The PDK used here is ASAP7 with modified .lib files: the timing, capacitance and power values were changed, while the .lef, .gds and wire RC files are unchanged. All results below are for the modified .lib, and differ from what the original PDK gives.

$ cat src/rtl/hc595_frame_rx.sv
// hc595_frame_rx: receive end of the 74HC595 serial display link.
// Oversamples shcp/stcp/ds on clk, rebuilds each latched {sel,seg} frame,
// decodes the active-low segment pattern back to a hex value and keeps a
// per-digit shadow of what the display is showing.
//
// Ports:
//   clk, rst_n            system clock, async active-low reset
//   shcp, stcp, ds        raw link lines (asynchronous to clk)
//   frame_data            last latched frame {sel,seg}
//   frame_valid           1-cycle pulse when frame_data updates
//   len_err               1-cycle pulse: latch with bit count != frame width
//   sel_err               1-cycle pulse: sel not exactly one bit low
//   code_err              1-cycle pulse: seg pattern neither in table nor blank
//   digit_val             decoded hex per digit, digit i at [4i+3:4i]
//   digit_dp              dp per digit (1 = lit)
//   digit_on              1 = digit holds a valid decoded value
module hc595_frame_rx #(
  parameter int SEL_BITS    = 6,
  parameter int SEG_BITS    = 8,
  parameter int SYNC_STAGES = 2
) (
  input  logic                         clk,
  input  logic                         rst_n,
  input  logic                         shcp,
  input  logic                         stcp,
  input  logic                         ds,
  output logic [SEL_BITS+SEG_BITS-1:0] frame_data,
  output logic                         frame_valid,
  output logic                         len_err,
  output logic                         sel_err,
  output logic                         code_err,
  output logic [4*SEL_BITS-1:0]        digit_val,
  output logic [SEL_BITS-1:0]          digit_dp,
  output logic [SEL_BITS-1:0]          digit_on
);

  localparam int N  = SEL_BITS + SEG_BITS;
  localparam int CW = $clog2(N + 2);
  localparam int ZW = $clog2(SEL_BITS + 1);
  localparam int IW = (SEL_BITS > 1) ? $clog2(SEL_BITS) : 1;
  localparam logic [CW-1:0] CNT_FULL = CW'(N);
  localparam logic [CW-1:0] CNT_SAT  = CW'(N + 1);

  logic [SYNC_STAGES-1:0] shcp_sync, stcp_sync, ds_sync;
  logic                   shcp_hist, stcp_hist;
  logic                   shcp_rise, stcp_rise, ds_bit;
  logic [N-1:0]           shift_reg;
  logic [CW-1:0]          bit_cnt;

  // Synchronizers plus one history flop per clock line.
  always_ff @(posedge clk or negedge rst_n) begin
    if (!rst_n) begin
      shcp_sync <= '0;
      stcp_sync <= '0;
      ds_sync   <= '0;
      shcp_hist <= 1'b0;
      stcp_hist <= 1'b0;
    end else begin
      shcp_sync <= {shcp_sync[SYNC_STAGES-2:0], shcp};
      stcp_sync <= {stcp_sync[SYNC_STAGES-2:0], stcp};
      ds_sync   <= {ds_sync[SYNC_STAGES-2:0], ds};
      shcp_hist <= shcp_sync[SYNC_STAGES-1];
      stcp_hist <= stcp_sync[SYNC_STAGES-1];
    end
  end

  // ds comes from the same stage as shcp so data and clock stay aligned.
  assign shcp_rise = shcp_sync[SYNC_STAGES-1] & ~shcp_hist;
  assign stcp_rise = stcp_sync[SYNC_STAGES-1] & ~stcp_hist;
  assign ds_bit    = ds_sync[SYNC_STAGES-1];

  // Shift/latch. On a coincident shcp+stcp edge the latch sees the pre-shift
  // register (like the real 74HC595) and the shifted bit starts the next frame.
  always_ff @(posedge clk or negedge rst_n) begin
    if (!rst_n) begin
      shift_reg   <= '0;
      bit_cnt     <= '0;
      frame_data  <= '0;
      frame_valid <= 1'b0;
      len_err     <= 1'b0;
    end else begin
      frame_valid <= 1'b0;
      len_err     <= 1'b0;
      if (shcp_rise) begin
        shift_reg <= {shift_reg[N-2:0], ds_bit};
      end
      if (stcp_rise) begin
        frame_data  <= shift_reg;
        frame_valid <= 1'b1;
        len_err     <= (bit_cnt != CNT_FULL);
        bit_cnt     <= shcp_rise ? CW'(1) : '0;
      end else if (shcp_rise && bit_cnt != CNT_SAT) begin
        bit_cnt <= bit_cnt + CW'(1);
      end
    end
  end

  // Returns {hit, code}; dp is masked off before lookup.
  function automatic logic [4:0] seg_decode(input logic [6:0] p);
    case (p)
      7'h40:   seg_decode = {1'b1, 4'h0};
      7'h79:   seg_decode = {1'b1, 4'h1};
      7'h24:   seg_decode = {1'b1, 4'h2};
      7'h30:   seg_decode = {1'b1, 4'h3};
      7'h19:   seg_decode = {1'b1, 4'h4};
      7'h12:   seg_decode = {1'b1, 4'h5};
      7'h02:   seg_decode = {1'b1, 4'h6};
      7'h78:   seg_decode = {1'b1, 4'h7};
      7'h00:   seg_decode = {1'b1, 4'h8};
      7'h10:   seg_decode = {1'b1, 4'h9};
      7'h08:   seg_decode = {1'b1, 4'hA};
      7'h03:   seg_decode = {1'b1, 4'hB};
      7'h46:   seg_decode = {1'b1, 4'hC};
      7'h21:   seg_decode = {1'b1, 4'hD};
      7'h06:   seg_decode = {1'b1, 4'hE};
      7'h0E:   seg_decode = {1'b1, 4'hF};
      default: seg_decode = 5'b0_0000;
    endcase
  endfunction

  logic [SEL_BITS-1:0] dec_sel;
  logic [SEG_BITS-1:0] dec_seg;
  logic [ZW-1:0]       sel_zeros;
  logic [IW-1:0]       sel_idx;
  logic [4:0]          dec_res;

  assign dec_sel = frame_data[N-1:SEG_BITS];
  assign dec_seg = frame_data[SEG_BITS-1:0];
  assign dec_res = seg_decode(dec_seg[6:0]);

  always_comb begin
    sel_zeros = '0;
    sel_idx   = '0;
    for (int i = 0; i < SEL_BITS; i++) begin
      if (!dec_sel[i]) begin
        sel_zeros = sel_zeros + ZW'(1);
        sel_idx   = IW'(i);
      end
    end
  end

  // frame_data is stable while frame_valid is high, so decoding on that
  // cycle handles back-to-back latches in order without a queue.
  always_ff @(posedge clk or negedge rst_n) begin
    if (!rst_n) begin
      sel_err   <= 1'b0;
      code_err  <= 1'b0;
      digit_val <= '0;
      digit_dp  <= '0;
      digit_on  <= '0;
    end else begin
      sel_err  <= 1'b0;
      code_err <= 1'b0;
      if (frame_valid) begin
        if (sel_zeros != ZW'(1)) begin
          sel_err <= 1'b1;
        end else if (dec_seg[6:0] == 7'h7F) begin
          digit_on[sel_idx] <= 1'b0;
        end else if (dec_res[4]) begin
          digit_val[int'(sel_idx)*4 +: 4] <= dec_res[3:0];
          digit_on[sel_idx]               <= 1'b1;
          digit_dp[sel_idx]               <= ~dec_seg[7];
        end else begin
          code_err <= 1'b1;
        end
      end
    end
  end

endmodule
$ cat config.mk
export PLATFORM = asap7
export DESIGN_NAME = hc595_frame_rx
export DESIGN_NICKNAME = d
export VERILOG_FILES = /design/src/rtl/hc595_frame_rx.sv
export SDC_FILE = /design/constraint.sdc
export NUM_CORES = 1
export LEC_CHECK = 0
export BC_NLDM_LIB_FILES = /design/modified/asap7sc7p5t_AO_RVT_FF_nldm_211120.lib /design/modified/asap7sc7p5t_INVBUF_RVT_FF_nldm_220122.lib /design/modified/asap7sc7p5t_OA_RVT_FF_nldm_211120.lib /design/modified/asap7sc7p5t_SIMPLE_RVT_FF_nldm_211120.lib /design/modified/asap7sc7p5t_SEQ_RVT_FF_nldm_220123.lib
export CAP_MARGIN = 20
export CORE_MARGIN = 2
export CORE_UTILIZATION = 50
export CORNER = BC
export DETAILED_ROUTE_END_ITERATION = 16
export DONT_BUFFER_PORTS = 1
export PLACE_DENSITY = 0.79
export SLEW_MARGIN = 10
export SYNTH_ARGS = -nofsm -noshare
export SYNTH_HDL_FRONTEND = slang
export SYNTH_SLANG_ARGS = --single-unit
$ cat constraint.sdc
# times in ps, capacitances in fF
create_clock -name clk -period 590 [get_ports clk]
set_input_delay 0 -clock clk [delete_from_list [all_inputs] [get_ports clk]]
set_output_delay 0 -clock clk [all_outputs]
set_load 5 [all_outputs]
$ cat asap7_excerpts/config.mk
# Excerpt of asap7/config.mk
# The design's config.mk overrides what is set with ?=.
export DONT_USE_CELLS          = *x1p*_ASAP7* *xp*_ASAP7*
export DONT_USE_CELLS          += SDF* ICG*
export IO_PLACER_H             ?= M4
export IO_PLACER_V             ?= M5
export PLACE_DENSITY ?= 0.60
export MIN_ROUTING_LAYER       ?= M2
export MIN_CLK_ROUTING_LAYER   ?= M4
export MAX_ROUTING_LAYER       ?= M7
$ cat asap7_excerpts/tech.lef
# Excerpt of asap7/lef/asap7_tech_1x_201209.lef
LAYER M1
  TYPE ROUTING ;
  DIRECTION VERTICAL ;
  PITCH 0.036 ;
  WIDTH 0.018 ;
END M1
LAYER M2
  TYPE ROUTING ;
  DIRECTION HORIZONTAL ;
  WIDTH 0.018 ;
  PITCH 0.045 0.036 ;
END M2
LAYER M3
  TYPE ROUTING ;
  DIRECTION VERTICAL ;
  PITCH 0.036 ;
  WIDTH 0.018 ;
END M3
LAYER M4
  TYPE ROUTING ;
  DIRECTION HORIZONTAL ;
  PITCH 0.048 ;
  WIDTH 0.024 ;
END M4
LAYER M5
  TYPE ROUTING ;
  DIRECTION VERTICAL ;
  PITCH 0.048 ;
  WIDTH 0.024 ;
END M5
LAYER M6
  TYPE ROUTING ;
  DIRECTION HORIZONTAL ;
  PITCH 0.064 ;
  WIDTH 0.032 ;
END M6
LAYER M7
  TYPE ROUTING ;
  DIRECTION VERTICAL ;
  PITCH 0.064 ;
  WIDTH 0.032 ;
  TYPE ROUTING ;
  DIRECTION VERTICAL ;
END M7
# Excerpt of asap7/lef/asap7sc7p5t_28_R_1x_220121a.lef
SITE asap7sc7p5t
  CLASS CORE ;
  SIZE 0.054 BY 0.270 ;
END asap7sc7p5t
$ cat asap7_excerpts/setRC.tcl
# Excerpt of asap7/setRC.tcl
# kohm/um and fF/um, for estimates until the routed wires are extracted.
set_layer_rc -layer M2 -resistance 4.62311E-02 -capacitance 1.84542E-01
set_layer_rc -layer M3 -resistance 3.63251E-02 -capacitance 1.53955E-01
set_layer_rc -layer M4 -resistance 2.03083E-02 -capacitance 1.89434E-01
set_layer_rc -layer M5 -resistance 1.93005E-02 -capacitance 1.71593E-01
set_layer_rc -layer M6 -resistance 1.18619E-02 -capacitance 1.76146E-01
set_layer_rc -layer M7 -resistance 1.25311E-02 -capacitance 1.47030E-01
set_wire_rc -signal -resistance 3.23151E-02 -capacitance 1.73323E-01
set_wire_rc -clock -resistance 5.13971E-02 -capacitance 1.44549E-01
$ cat asap7_excerpts/modified/cells.lib
/* Modified .lib (not the original ASAP7 values) */
/* Excerpt of the modified library that the flow read. It holds, for a selection of cell families,
   the type with the most total area after synthesis. Some cells of the worst setup path after
   layout are included. Delay tables are given for some arcs of that path, cut to the rows and
   columns near its slews and loads. Of an arc's conditions, only those that set its delay on the
   path are kept. The other tables are samples, cut to their first index points. All files have the
   units and conditions of the first. Everything else is left out. */
/* /design/modified/asap7sc7p5t_AO_RVT_FF_nldm_211120.lib (modified) */
library (asap7sc7p5t_AO_RVT_FF_nldm_211120) {
  delay_model : table_lookup;
  capacitive_load_unit (1,ff);
  leakage_power_unit : "1pW";
  time_unit : "1ps";
  voltage_unit : "1V";
  input_threshold_pct_fall : 50;
  input_threshold_pct_rise : 50;
  nom_voltage : 0.77;
  output_threshold_pct_fall : 50;
  output_threshold_pct_rise : 50;
  slew_lower_threshold_pct_fall : 10;
  slew_lower_threshold_pct_rise : 10;
  slew_upper_threshold_pct_fall : 90;
  slew_upper_threshold_pct_rise : 90;
  lu_table_template (delay_template_7x7_x1) {
    variable_1 : input_net_transition;
    variable_2 : total_output_net_capacitance;
  }
  cell (AO211x2_ASAP7_75t_R) {
    area : 0.23328;
    pin (Y) {
      direction : output;
      function : "(A1 * A2) + (B) + (C)";
      max_capacitance : 92.16;
      timing () {
        related_pin : "A2";
        timing_sense : positive_unate;
        timing_type : combinational;
        cell_fall (delay_template_7x7_x1) {
          index_1 ("40, 80");
          index_2 ("2.88, 5.76, 11.52");
          values ( \
            "31.5123, 36.8197, 46.0541", \
            "36.1812, 41.6887, 51.0964" \
          );
        }
      }
    }
    pin (A1) {
      direction : input;
      capacitance : 0.649376;
    }
    pin (A2) {
      direction : input;
      capacitance : 0.615345;
    }
    pin (B) {
      direction : input;
      capacitance : 0.58746;
    }
    pin (C) {
      direction : input;
      capacitance : 0.613642;
    }
  }
  cell (AOI21x1_ASAP7_75t_R) {
    area : 0.11664;
    leakage_power () {
      value : 84.0243;
    }
    pin (Y) {
      direction : output;
      function : "(!A1 * !B) + (!A2 * !B)";
      max_capacitance : 23.04;
    }
    pin (A1) {
      direction : input;
      capacitance : 0.805863;
    }
    pin (A2) {
      direction : input;
      capacitance : 0.70835;
    }
    pin (B) {
      direction : input;
      capacitance : 0.807053;
    }
  }
}
/* /design/modified/asap7sc7p5t_INVBUF_RVT_FF_nldm_220122.lib (modified) */
library (asap7sc7p5t_INVBUF_RVT_FF_nldm_211120) {
  lu_table_template (delay_template_7x7_x1) {
    variable_1 : input_net_transition;
    variable_2 : total_output_net_capacitance;
  }
  cell (BUFx6f_ASAP7_75t_R) {
    area : 0.1458;
    leakage_power () {
      value : 273.977;
    }
    pin (Y) {
      direction : output;
      function : "A";
      max_capacitance : 184.32;
      timing () {
        related_pin : "A";
        timing_sense : positive_unate;
        timing_type : combinational;
        cell_rise (delay_template_7x7_x1) {
          index_1 ("5, 10, 20");
          index_2 ("2.88, 5.76");
          values ( \
            "18.4463, 21.2492", \
            "21.0461, 23.8347", \
            "25.2292, 28.0502" \
          );
        }
      }
    }
    pin (A) {
      direction : input;
      capacitance : 0.866554;
    }
  }
  cell (INVx1_ASAP7_75t_R) {
    area : 0.04374;
    leakage_power () {
      value : 45.0104;
    }
    pin (Y) {
      direction : output;
      function : "!A";
      max_capacitance : 46.08;
      timing () {
        related_pin : "A";
        timing_sense : negative_unate;
        timing_type : combinational;
        cell_rise (delay_template_7x7_x1) {
          index_1 ("40, 80");
          index_2 ("2.88, 5.76, 11.52, 23.04");
          values ( \
            "25.7288, 36.7303, 55.0568, 91.2508", \
            "34.6332, 49.444, 71.6322, 107.954" \
          );
        }
      }
    }
    pin (A) {
      direction : input;
      capacitance : 0.587996;
    }
  }
}
/* /design/modified/asap7sc7p5t_OA_RVT_FF_nldm_211120.lib (modified) */
library (asap7sc7p5t_OA_RVT_FF_nldm_211120) {
  lu_table_template (delay_template_7x7_x1) {
    variable_1 : input_net_transition;
    variable_2 : total_output_net_capacitance;
  }
  power_lut_template (power_template_7x7_x1) {
    variable_1 : input_transition_time;
    variable_2 : total_output_net_capacitance;
  }
  cell (OA21x2_ASAP7_75t_R) {
    area : 0.10206;
    leakage_power () {
      value : 112.473;
    }
    pin (Y) {
      direction : output;
      function : "(A1 * B) + (A2 * B)";
      max_capacitance : 92.16;
      timing () {
        related_pin : "B";
        timing_sense : positive_unate;
        timing_type : combinational;
        when : "(A1 * !A2)";
        cell_rise (delay_template_7x7_x1) {
          index_1 ("20, 40");
          index_2 ("1.44, 2.88");
          values ( \
            "29.7226, 33.7194", \
            "34.0894, 38.1904" \
          );
        }
      }
      internal_power () {
        related_pin : "B";
        when : "(!A1 * A2)";
        rise_power (power_template_7x7_x1) {
          index_1 ("5, 10");
          index_2 ("1.44, 2.88, 5.76");
          values ( \
            "0.187935, 0.196632, 0.206324", \
            "0.182828, 0.190948, 0.201155" \
          );
        }
      }
    }
    pin (A1) {
      direction : input;
      capacitance : 0.408116;
    }
    pin (A2) {
      direction : input;
      capacitance : 0.428003;
    }
    pin (B) {
      direction : input;
      capacitance : 0.419972;
    }
  }
}
/* /design/modified/asap7sc7p5t_SIMPLE_RVT_FF_nldm_211120.lib (modified) */
library (asap7sc7p5t_SIMPLE_RVT_FF_nldm_250407) {
  lu_table_template (delay_template_7x7) {
    variable_1 : input_net_transition;
    variable_2 : total_output_net_capacitance;
  }
  power_lut_template (power_template_7x7) {
    variable_1 : input_transition_time;
    variable_2 : total_output_net_capacitance;
  }
  cell (AND3x1_ASAP7_75t_R) {
    area : 0.08748;
    cell_leakage_power : 60.6134;
    leakage_power () {
      value : 60.6134;
    }
    pin (Y) {
      direction : output;
      function : "(A * B * C)";
      max_capacitance : 46.08;
    }
    pin (A) {
      direction : input;
      capacitance : 0.450792;
    }
    pin (B) {
      direction : input;
      capacitance : 0.422588;
    }
    pin (C) {
      direction : input;
      capacitance : 0.445338;
    }
  }
  cell (AND4x1_ASAP7_75t_R) {
    area : 0.10206;
    pin (Y) {
      direction : output;
      function : "(A * B * C * D)";
      max_capacitance : 46.08;
      timing () {
        related_pin : "A";
        timing_sense : positive_unate;
        timing_type : combinational;
        cell_rise (delay_template_7x7) {
          index_1 ("80, 160");
          index_2 ("1.44, 2.88");
          values ( \
            "43.0472, 49.0212", \
            "53.018, 59.0892" \
          );
        }
      }
      timing () {
        related_pin : "C";
        timing_sense : positive_unate;
        timing_type : combinational;
        cell_fall (delay_template_7x7) {
          index_1 ("20, 40, 80");
          index_2 ("5.76, 11.52");
          values ( \
            "34.9976, 51.4403", \
            "40.1968, 56.6804", \
            "47.1744, 63.6708" \
          );
        }
      }
    }
    pin (A) {
      direction : input;
      capacitance : 0.453737;
    }
    pin (B) {
      direction : input;
      capacitance : 0.423563;
    }
    pin (C) {
      direction : input;
      capacitance : 0.422357;
    }
    pin (D) {
      direction : input;
      capacitance : 0.434739;
    }
  }
  cell (NAND2x1_ASAP7_75t_R) {
    area : 0.08748;
    cell_leakage_power : 56.2276;
    leakage_power () {
      value : 56.2276;
    }
    pin (Y) {
      direction : output;
      function : "(!A) + (!B)";
      max_capacitance : 46.08;
      timing () {
        related_pin : "B";
        timing_sense : negative_unate;
        timing_type : combinational;
        cell_rise (delay_template_7x7) {
          index_1 ("20, 40, 80");
          index_2 ("0.72, 1.44");
          values ( \
            "15.6721, 20.0304", \
            "20.7943, 26.5044", \
            "28.4694, 35.988" \
          );
        }
      }
      internal_power () {
        related_pin : "B";
        rise_power (power_template_7x7) {
          index_1 ("5, 10");
          index_2 ("0.72, 1.44, 2.88");
          values ( \
            "0.235683, 0.257677, 0.277802", \
            "0.214957, 0.234039, 0.256235" \
          );
        }
      }
    }
    pin (A) {
      direction : input;
      capacitance : 1.0574;
    }
    pin (B) {
      direction : input;
      capacitance : 1.05894;
    }
  }
  cell (NOR2x1_ASAP7_75t_R) {
    area : 0.08748;
    cell_leakage_power : 44.038;
    leakage_power () {
      value : 44.038;
    }
    pin (Y) {
      direction : output;
      function : "(!A * !B)";
      max_capacitance : 46.08;
      timing () {
        related_pin : "A";
        timing_sense : negative_unate;
        timing_type : combinational;
        cell_rise (delay_template_7x7) {
          index_1 ("5, 10");
          index_2 ("0.72, 1.44");
          values ( \
            "9.54156, 12.1981", \
            "11.2554, 13.9967" \
          );
        }
      }
    }
    pin (A) {
      direction : input;
      capacitance : 0.838869;
    }
    pin (B) {
      direction : input;
      capacitance : 0.850226;
    }
  }
  cell (OR2x2_ASAP7_75t_R) {
    area : 0.08748;
    cell_leakage_power : 90.7792;
    leakage_power () {
      value : 90.7792;
    }
    pin (Y) {
      direction : output;
      function : "(A) + (B)";
      max_capacitance : 92.16;
      timing () {
        related_pin : "A";
        timing_sense : positive_unate;
        timing_type : combinational;
        cell_rise (delay_template_7x7) {
          index_1 ("5, 10, 20");
          index_2 ("1.44, 2.88, 5.76");
          values ( \
            "12.4268, 14.4759, 18.0883", \
            "13.7846, 15.8284, 19.4475", \
            "16.3437, 18.3875, 21.9969" \
          );
        }
      }
    }
    pin (A) {
      direction : input;
      capacitance : 0.476519;
    }
    pin (B) {
      direction : input;
      capacitance : 0.474795;
    }
  }
  cell (TIEHIx1_ASAP7_75t_R) {
    area : 0.04374;
    cell_leakage_power : 1.27132;
    leakage_power () {
      value : 1.27132;
    }
    pin (H) {
      direction : output;
      function : "1";
    }
  }
  cell (XNOR2x1_ASAP7_75t_R) {
    area : 0.17496;
    cell_leakage_power : 112.074;
    leakage_power () {
      value : 112.074;
    }
    pin (Y) {
      direction : output;
      function : "(A * B) + (!A * !B)";
      max_capacitance : 46.08;
      timing () {
        related_pin : "A";
        timing_sense : non_unate;
        timing_type : combinational;
        cell_rise (delay_template_7x7) {
          index_1 ("5, 10, 20");
          index_2 ("0.72, 1.44");
          values ( \
            "11.1201, 14.0914", \
            "13.4723, 16.3877", \
            "17.1864, 20.8005" \
          );
        }
      }
    }
    pin (A) {
      direction : input;
      capacitance : 1.44585;
    }
    pin (B) {
      direction : input;
      capacitance : 1.46135;
    }
  }
}
/* /design/modified/asap7sc7p5t_SEQ_RVT_FF_nldm_220123.lib (modified) */
library (asap7sc7p5t_SEQ_RVT_FF_nldm_220123) {
  lu_table_template (delay_template_7x7) {
    variable_1 : input_net_transition;
    variable_2 : total_output_net_capacitance;
  }
  power_lut_template (passive_power_template_7x1) {
    variable_1 : input_transition_time;
  }
  cell (DFFASRHQNx1_ASAP7_75t_R) {
    area : 0.37908;
    leakage_power () {
      value : 295.54;
    }
    pin (QN) {
      direction : output;
      function : "IQN";
      max_capacitance : 46.08;
      timing () {
        related_pin : "CLK";
        timing_sense : non_unate;
        timing_type : rising_edge;
        cell_fall (delay_template_7x7) {
          index_1 ("20, 40");
          index_2 ("2.88, 5.76, 11.52, 23.04");
          values ( \
            "70.0058, 83.2001, 104.48, 142.433", \
            "75.6743, 88.8793, 110.172, 148.172" \
          );
        }
      }
    }
    pin (CLK) {
      direction : input;
      capacitance : 0.347175;
      internal_power () {
        when : "(!D * !RESETN * !SETN * !QN)";
        rise_power (passive_power_template_7x1) {
          index_1 ("5, 10, 20");
          values ( \
            "0.46161, 0.454931, 0.448461" \
          );
        }
      }
    }
    pin (D) {
      direction : input;
      capacitance : 0.430166;
    }
    pin (RESETN) {
      direction : input;
      capacitance : 0.554007;
    }
    pin (SETN) {
      direction : input;
      capacitance : 0.803477;
    }
    ff (IQN,IQNN) {
      clear : "!SETN";
      clocked_on : "CLK";
      next_state : "!D";
      preset : "!RESETN";
    }
  }
}
The following results are with the modified .lib, not the original.
Yosys cells after proc, flatten, opt, wreduce, memory -nomap -nowiden
Index checks and enable logic that the tools add are counted.

operators by class
  reductions and logical operators = 7
  add/sub/neg operators = 7
  magnitude comparators = 2
  equal/unequal tests = 19
  muxes and demuxes = 29
  bitwise operators = 10
  shift operators = 2

operators by type and width
  cell                                                    number
  case mux 5 bit (16 select lines)                        1
  == test 7 bit (second input constant)                   5
  negation 5 -> 33 bit                                    1
  variable shift 4 x 33 -> 24 bit (first input constant)  1
  variable part select 4 x 33 -> 24 bit                   1
  2-to-1 mux 3 bit                                        9
  bitwise mux 24 bit                                      1
  == test 7 x 5 -> 1 bit (second input constant)          3
  == test 7 x 6 -> 1 bit (second input constant)          3
  adder 3 x 1 -> 3 bit (second input constant)            5
  == test 7 x 2 -> 1 bit (second input constant)          2
  == test 7 x 4 -> 1 bit (second input constant)          2
  2-to-1 mux 1 bit                                        12
  2-to-1 mux 6 bit                                        2
  2-to-1 mux 4 bit                                        2
  != test 4 bit (second input constant)                   2
  == test 7 x 3 -> 1 bit (second input constant)          1
  zero test 7 bit                                         1
  AND 6 bit                                               1
  bitwise mux 6 bit                                       1
  NOT 6 bit                                               1
  bitwise OR 6 bit                                        1
  NOT 1 bit                                               5
  adder 4 x 1 -> 4 bit (second input constant)            1
  9 further kinds                                         12

storage, ports and cells
  output and inout bits = 54
  word-level logic and storage cells = 91
  input bits = 5
  flip-flop bits (word level) = 80

Depth between registers and ports, before layout
  depth in word-level cells = 14
  gate-level depth with buffers = 11
  mapped depth without buffers = 7

Least setup slack after synthesis
No wires, ideal clock.

  kind = flip-flop to flip-flop
  start point = register frame_data[12]
  end point = register digit_dp[5]
  path slack = 247.1 ps
  buffers on the path = 4
  setup time = 20.1 ps
  data arrival time = 322.8 ps
  cell stages (with the launch flop) = 12
  required time = 569.9 ps
  path through = DFFASRHQNx1 -> BUFx6f -> OR4x1 -> OR2x2 -> OR3x1 -> OA211x2 -> BUFx6f -> AO211x2 -> BUFx12f -> NAND2x1 -> OA21x2 -> BUFx6f

between the ends
  word-level cells in the longest chain between the ends = 7
  elaborated cells on any way between the ends = 14

RTL lines
  item                                                                                                      RTL line  RTL
  start, declared                                                                                           27        output logic [SEL_BITS+SEG_BITS-1:0] frame_data,
  start signal, assigned                                                                                    88        frame_data <= shift_reg;
  2-to-1 mux 3 bit (2 in a row)                                                                             135       if (!dec_sel[i]) begin
  < comparator 3 x 4 -> 1 bit (not written as such) / >= comparator 3 x 1 -> 1 bit (equally long branches)  162       digit_dp[sel_idx] <= ~dec_seg[7];
  logical AND 1 bit (not written as such)                                                                   162
  2-to-1 mux 1 bit (not written as such)                                                                    162
  demux 1 bit (select 3 bit)                                                                                162
  bitwise mux 6 bit                                                                                         162
  end signal, assigned by index                                                                             162
  end, declared                                                                                             33        output logic [SEL_BITS-1:0] digit_dp,

Several ways; a longest one is shown, not always the timed one.
A chain may end at the register's enable or synchronous reset.

Worst setup path in the final report
  start point = register frame_data[0]
  end point = register digit_val[20]

between the ends
  word-level cells in the longest chain between the ends = 4
  elaborated cells on any way between the ends = 22

RTL lines
  item                                                  RTL line  RTL
  == test 7 x 4 -> 1 bit, or another cell as far along  100       case (p)
  case mux 5 bit (16 select lines)                      100
  variable part select 4 x 33 -> 24 bit                 160       digit_val[int'(sel_idx)*4 +: 4] <= dec_res[3:0];
  bitwise mux 24 bit                                    160
  end signal, assigned by index                         160
  end, declared                                         32        output logic [4*SEL_BITS-1:0] digit_val,

Several ways; a longest one is shown, not always the timed one.

Cells and area after synthesis, for the excerpt's cell types
instances and area
  cell type         number  total area (µm²)
  DFFASRHQNx1       80      30.326
  OA21x2            46      4.695
  NAND2x1           49      4.287
  BUFx6f            21      3.062
  INVx1             59      2.581
  AND3x1            29      2.537
  AOI21x1           21      2.449
  AND4x1            12      1.225
  AO211x2           5       1.166
  NOR2x1            10      0.875
  OR2x2             7       0.612
  XNOR2x1           1       0.175
  TIEHIx1           1       0.044
  other types (18)  97      9.564
  total             438     63.598

Worst setup path after layout, arc by arc
Loads are pin plus wire capacitance. Wire resistance can move a delay away from a plain table lookup.

start of the path
  kind = flip-flop to flip-flop
  launch clock arrival = 75.6 ps

arc by arc
  cell type    pins       transitions   input wire delay (ps)  slew at the input (ps)  load capacitance (fF)  arc delay (ps)
  DFFASRHQNx1  CLK -> QN  rise -> fall  0.0                    25.0                    5.85                   84.7
  INVx1        A -> Y     fall -> rise  0.5                    57.5                    10.79                  59.1
  AND4x1       A -> Y     rise -> rise  0.9                    91.3                    2.00                   46.7
  OAI21x1      A2 -> Y    rise -> fall  0.1                    23.7                    1.65                   17.3
  AND4x1       C -> Y     fall -> fall  0.1                    21.9                    7.36                   39.5
  AO211x2      A2 -> Y    fall -> fall  0.8                    49.9                    9.88                   43.5
  NAND2x1      B -> Y     fall -> rise  2.0                    40.1                    0.62                   20.0
  OA21x2       B -> Y     rise -> rise  0.1                    22.5                    0.51                   27.7

end of the path
  data arrival time = 418.5 ps
  required time = 649.2 ps
  path slack = 230.6 ps

The following results are with the modified .lib, not the original.
==> summary.md <==
| Metric | Value |
|---|---|
| Post-synthesis cell type count | `31` |
| Non-filler cells, final | `about 570` |
| Gr usage total | `0.0569` |
| Worst-Margin Slew | `~200 ps` |
| Multi-input logic area | `22.9 um^2` |
| Clock power share | `0.256` |
| Ys async rst share | `1.00` |
| Ys Warns | `1` |
| CTS Hold Bufs | `23` |
| PD cells | `8600 nW/um^2` |
| Die W | `15.3 um` |
| Worst-path clk slew | `~25 ps` |
| Combinational power share | `0.221` |
| Top Family by Delay on Critical Path | `simple AND/OR/NAND/NOR gates` |
| Layout Area Growth over Synthesis | `3.65%` |
| Post-Place Worst Slack | `approximately 240 ps` |
| Worst r2r path cells | `7` |
| CP Launch Type | `flip-flop` |
| Fmax | `2.78 GHz` |
| Sw Ratio | `0.284` |
| Vias in the first global route | `~3,400` |
| Clock tree buffer depth | `2` |
| Crit path DAT | `419 ps` |
| WL M3 | `555 um` |
| Critical path class | `reg -> reg` |
| DPL Wire Length | `775 um` |
| Setup TNS | `0 ps` |
| Psw | `between 150 and 200 uW` |
| Pins Over Slew Limit | `0` |
| Slew Limit Headroom | `0.374` |
| Core Area | `approximately 120 um^2` |
| M2 WL | `between 300 and 400 um` |
| Grt ovf | `0` |
| Skew final | `just over 4 ps` |
| CP Capture Type | `flip-flop` |
| Most used cell, CP | `AND4x1` |
| Mapped Area | `~64 um^2` |
| Slowest-stage cell, CP | `DFFASRHQNx1` |
| I/O Buffers | `0` |
| Largest net degree at the start of global routing | `approximately 80` |
| Ant diodes | `0` |
| Die Span Y | `roughly 15 um` |
| Setup WS post-layout | `231 ps` |
| Vias per Instance | `~6.6` |
| Final setup fails | `0` |
| Number of detailed-route iterations in the first pass | `4` |
| CP Buf/Inv Count | `1` |
| First DRT Iteration DRCs | `roughly 130` |
| M4 WL | `91 um` |
| Initial Utilization | `0.514` |
| VDD IR max | `~3.8 mV` |
| Final hold violations | `0` |
| Via Count | `3,756` |
| WL final | `~1.1 mm` |
| Top_reg_cell synth | `DFFASRHQNx1` |
| Cell-internal power | `406 uW` |
| TritonCTS clock tree | `done` |
| Number of CTS-inserted buffers | `9` |
| Max cap viols | `0` |
| Post-CTS setup buffers | `0` |
| Crit-path cells | `INVx1, AND4x1, OAI21x1, AND4x1, AO211x2, NAND2x1, OA21x2` |
| R2r setup slk | `~230 ps` |
| WP data required | `approximately 650 ps` |
| Mapped Cells | `roughly 440` |
| Flops & latches, synth | `80` |
| Area of the die | `233 um^2` |
| Boundary Pins | `59` |
| Crit-path max FO | `11` |
| Placed insts | `530` |
| Hold/Removal Path Class | `in -> async` |
| Reg2reg start | `frame_data[0]` |
| Tmin final | `about 360 ps` |
| First-pass GRT wire length | `between 1.5 and 2 mm` |
| WL/cell | `approximately 1.9 um` |
| Most frequent cells in the layout | `DFFASRHQNx1 (80), TIEHIx1 (80), INVx1 (59)` |
| Placer Congestion | `between 0.5 and 0.6` |
| Register share of total power | `0.522` |
| Layout cell share with drive strength beyond 1 | `0.234` |
| RSZ-0062 raised after global routing | `false` |
| Pleak | `~35 nW` |
| Status | `completed` |
| Fin nets | `487` |
| Hold_ws | `about 3.8 ps` |
| CTS Sinks | `80` |
| Post-synthesis area per instance | `about 0.15 um^2` |
| CP max stage delay | `roughly 85 ps` |
| Residual DRC | `0` |
| Tcrit/Tclk final | `0.609` |
| Register area | `30.3 um^2` |
| Seq/Total Area, Yosys | `0.477` |
| CTS H-Tree Depth | `3` |
| Max reg flops | `24` |
| Clk root buf | `BUFx4` |
| Fillers | `between 500 and 600` |
| Placement Rows | `41` |
| Worst-skew pair later-pin latency | `76 ps` |
| Antenna Nets Post-Route | `0` |
| R2r endpoint | `digit_val[20]` |
==> per-stage QoR <==
stage	util	power, mW	cell area (um^2)
3_5_place_dp	0.501	0.422	61.9
2_1_floorplan	-	0.444	67.1
4_1_cts	0.533	0.570	65.9
3_3_place_gp	0.501	0.420	61.9
6_report	0.533	0.567	65.9
5_1_grt	0.533	0.585	65.9
==> cell type report <==
class	instances	area share
clock buffers	13	0.0301
clock inverters	3	0.00265
well taps	82	0.0363
inverters	63	0.0427
tie cells	80	0.0531
repair buffers	23	0.0276
multi-input cells	225	0.347
flip-flops and latches	80	0.460
==> routing by layer <==
metal / track usage / part of all wire
M2: 0.122 / 0.36
M7: 0 / 0
M6: 0 / 0
M4: 0.0183 / 0.084
M3: 0.117 / 0.52
M5: 0.0212 / 0.037
==> power by group through the flow <==
stage | logic [mW] | clock network (mW) | registers (mW)
after floorplan | 0.155 | 0 | 0.289
after global placement | 0.118 | 0 | 0.302
after detailed placement | 0.120 | 0 | 0.303
after CTS | 0.127 | 0.148 | 0.296
after global routing | 0.132 | 0.154 | 0.298
final | 0.126 | 0.145 | 0.296
==> worst register-to-register path, delay by kind of cell, from the launching register on <==
family	cells	stage delay, ps
and+or+nand+nor	3	109
buffers and inverters	1	60
DFF	1	85
AOI/OAI and AO/OA	3	89
==> kinds of logic (layout without fill, tap and decap cells) <==
group / Yosys count / in the layout / synth area share
other: 1 / 80 / 0.000688
flip-flops: 80 / 80 / 0.477
AO/OA/AOI/OAI: 91 / 91 / 0.165
AND/OR/NAND/NOR: 132 / 132 / 0.190
buffers and inverters: 132 / 102 / 0.162
XOR/XNOR: 2 / 2 / 0.00527
==> Yosys cell counts (all sizes together) (5+ instances only) <==
master     count  share of area
OA21          46          0.074
AO21           7         0.0096
OAI21          6          0.011
BUF           69           0.12
NAND2         49          0.067
AO211          5          0.018
INV           63          0.044
AOI21         21          0.039
NOR2          11          0.016
AND2           5         0.0069
OR4            7          0.012
OR2            7         0.0096
AND3          29          0.040
DFFASRHQN     80           0.48
AND4          12          0.019
OR3            7         0.0096
==> how the worst max path moves through the flow <==
stage	start	to	depth (start not counted)	slack (ps)
2_1_floorplan	frame_data[12]	digit_dp[5]	11	247
3_3_place_gp	frame_data[0]	digit_val[21]	7	245
3_5_place_dp	frame_data[0]	digit_val[10]	7	240
4_1_cts	frame_data[0]	digit_val[20]	7	233
5_1_grt	frame_data[0]	digit_val[20]	7	217
6_report	frame_data[0]	digit_val[20]	7	231
Power figures use the tool's default switching activity.
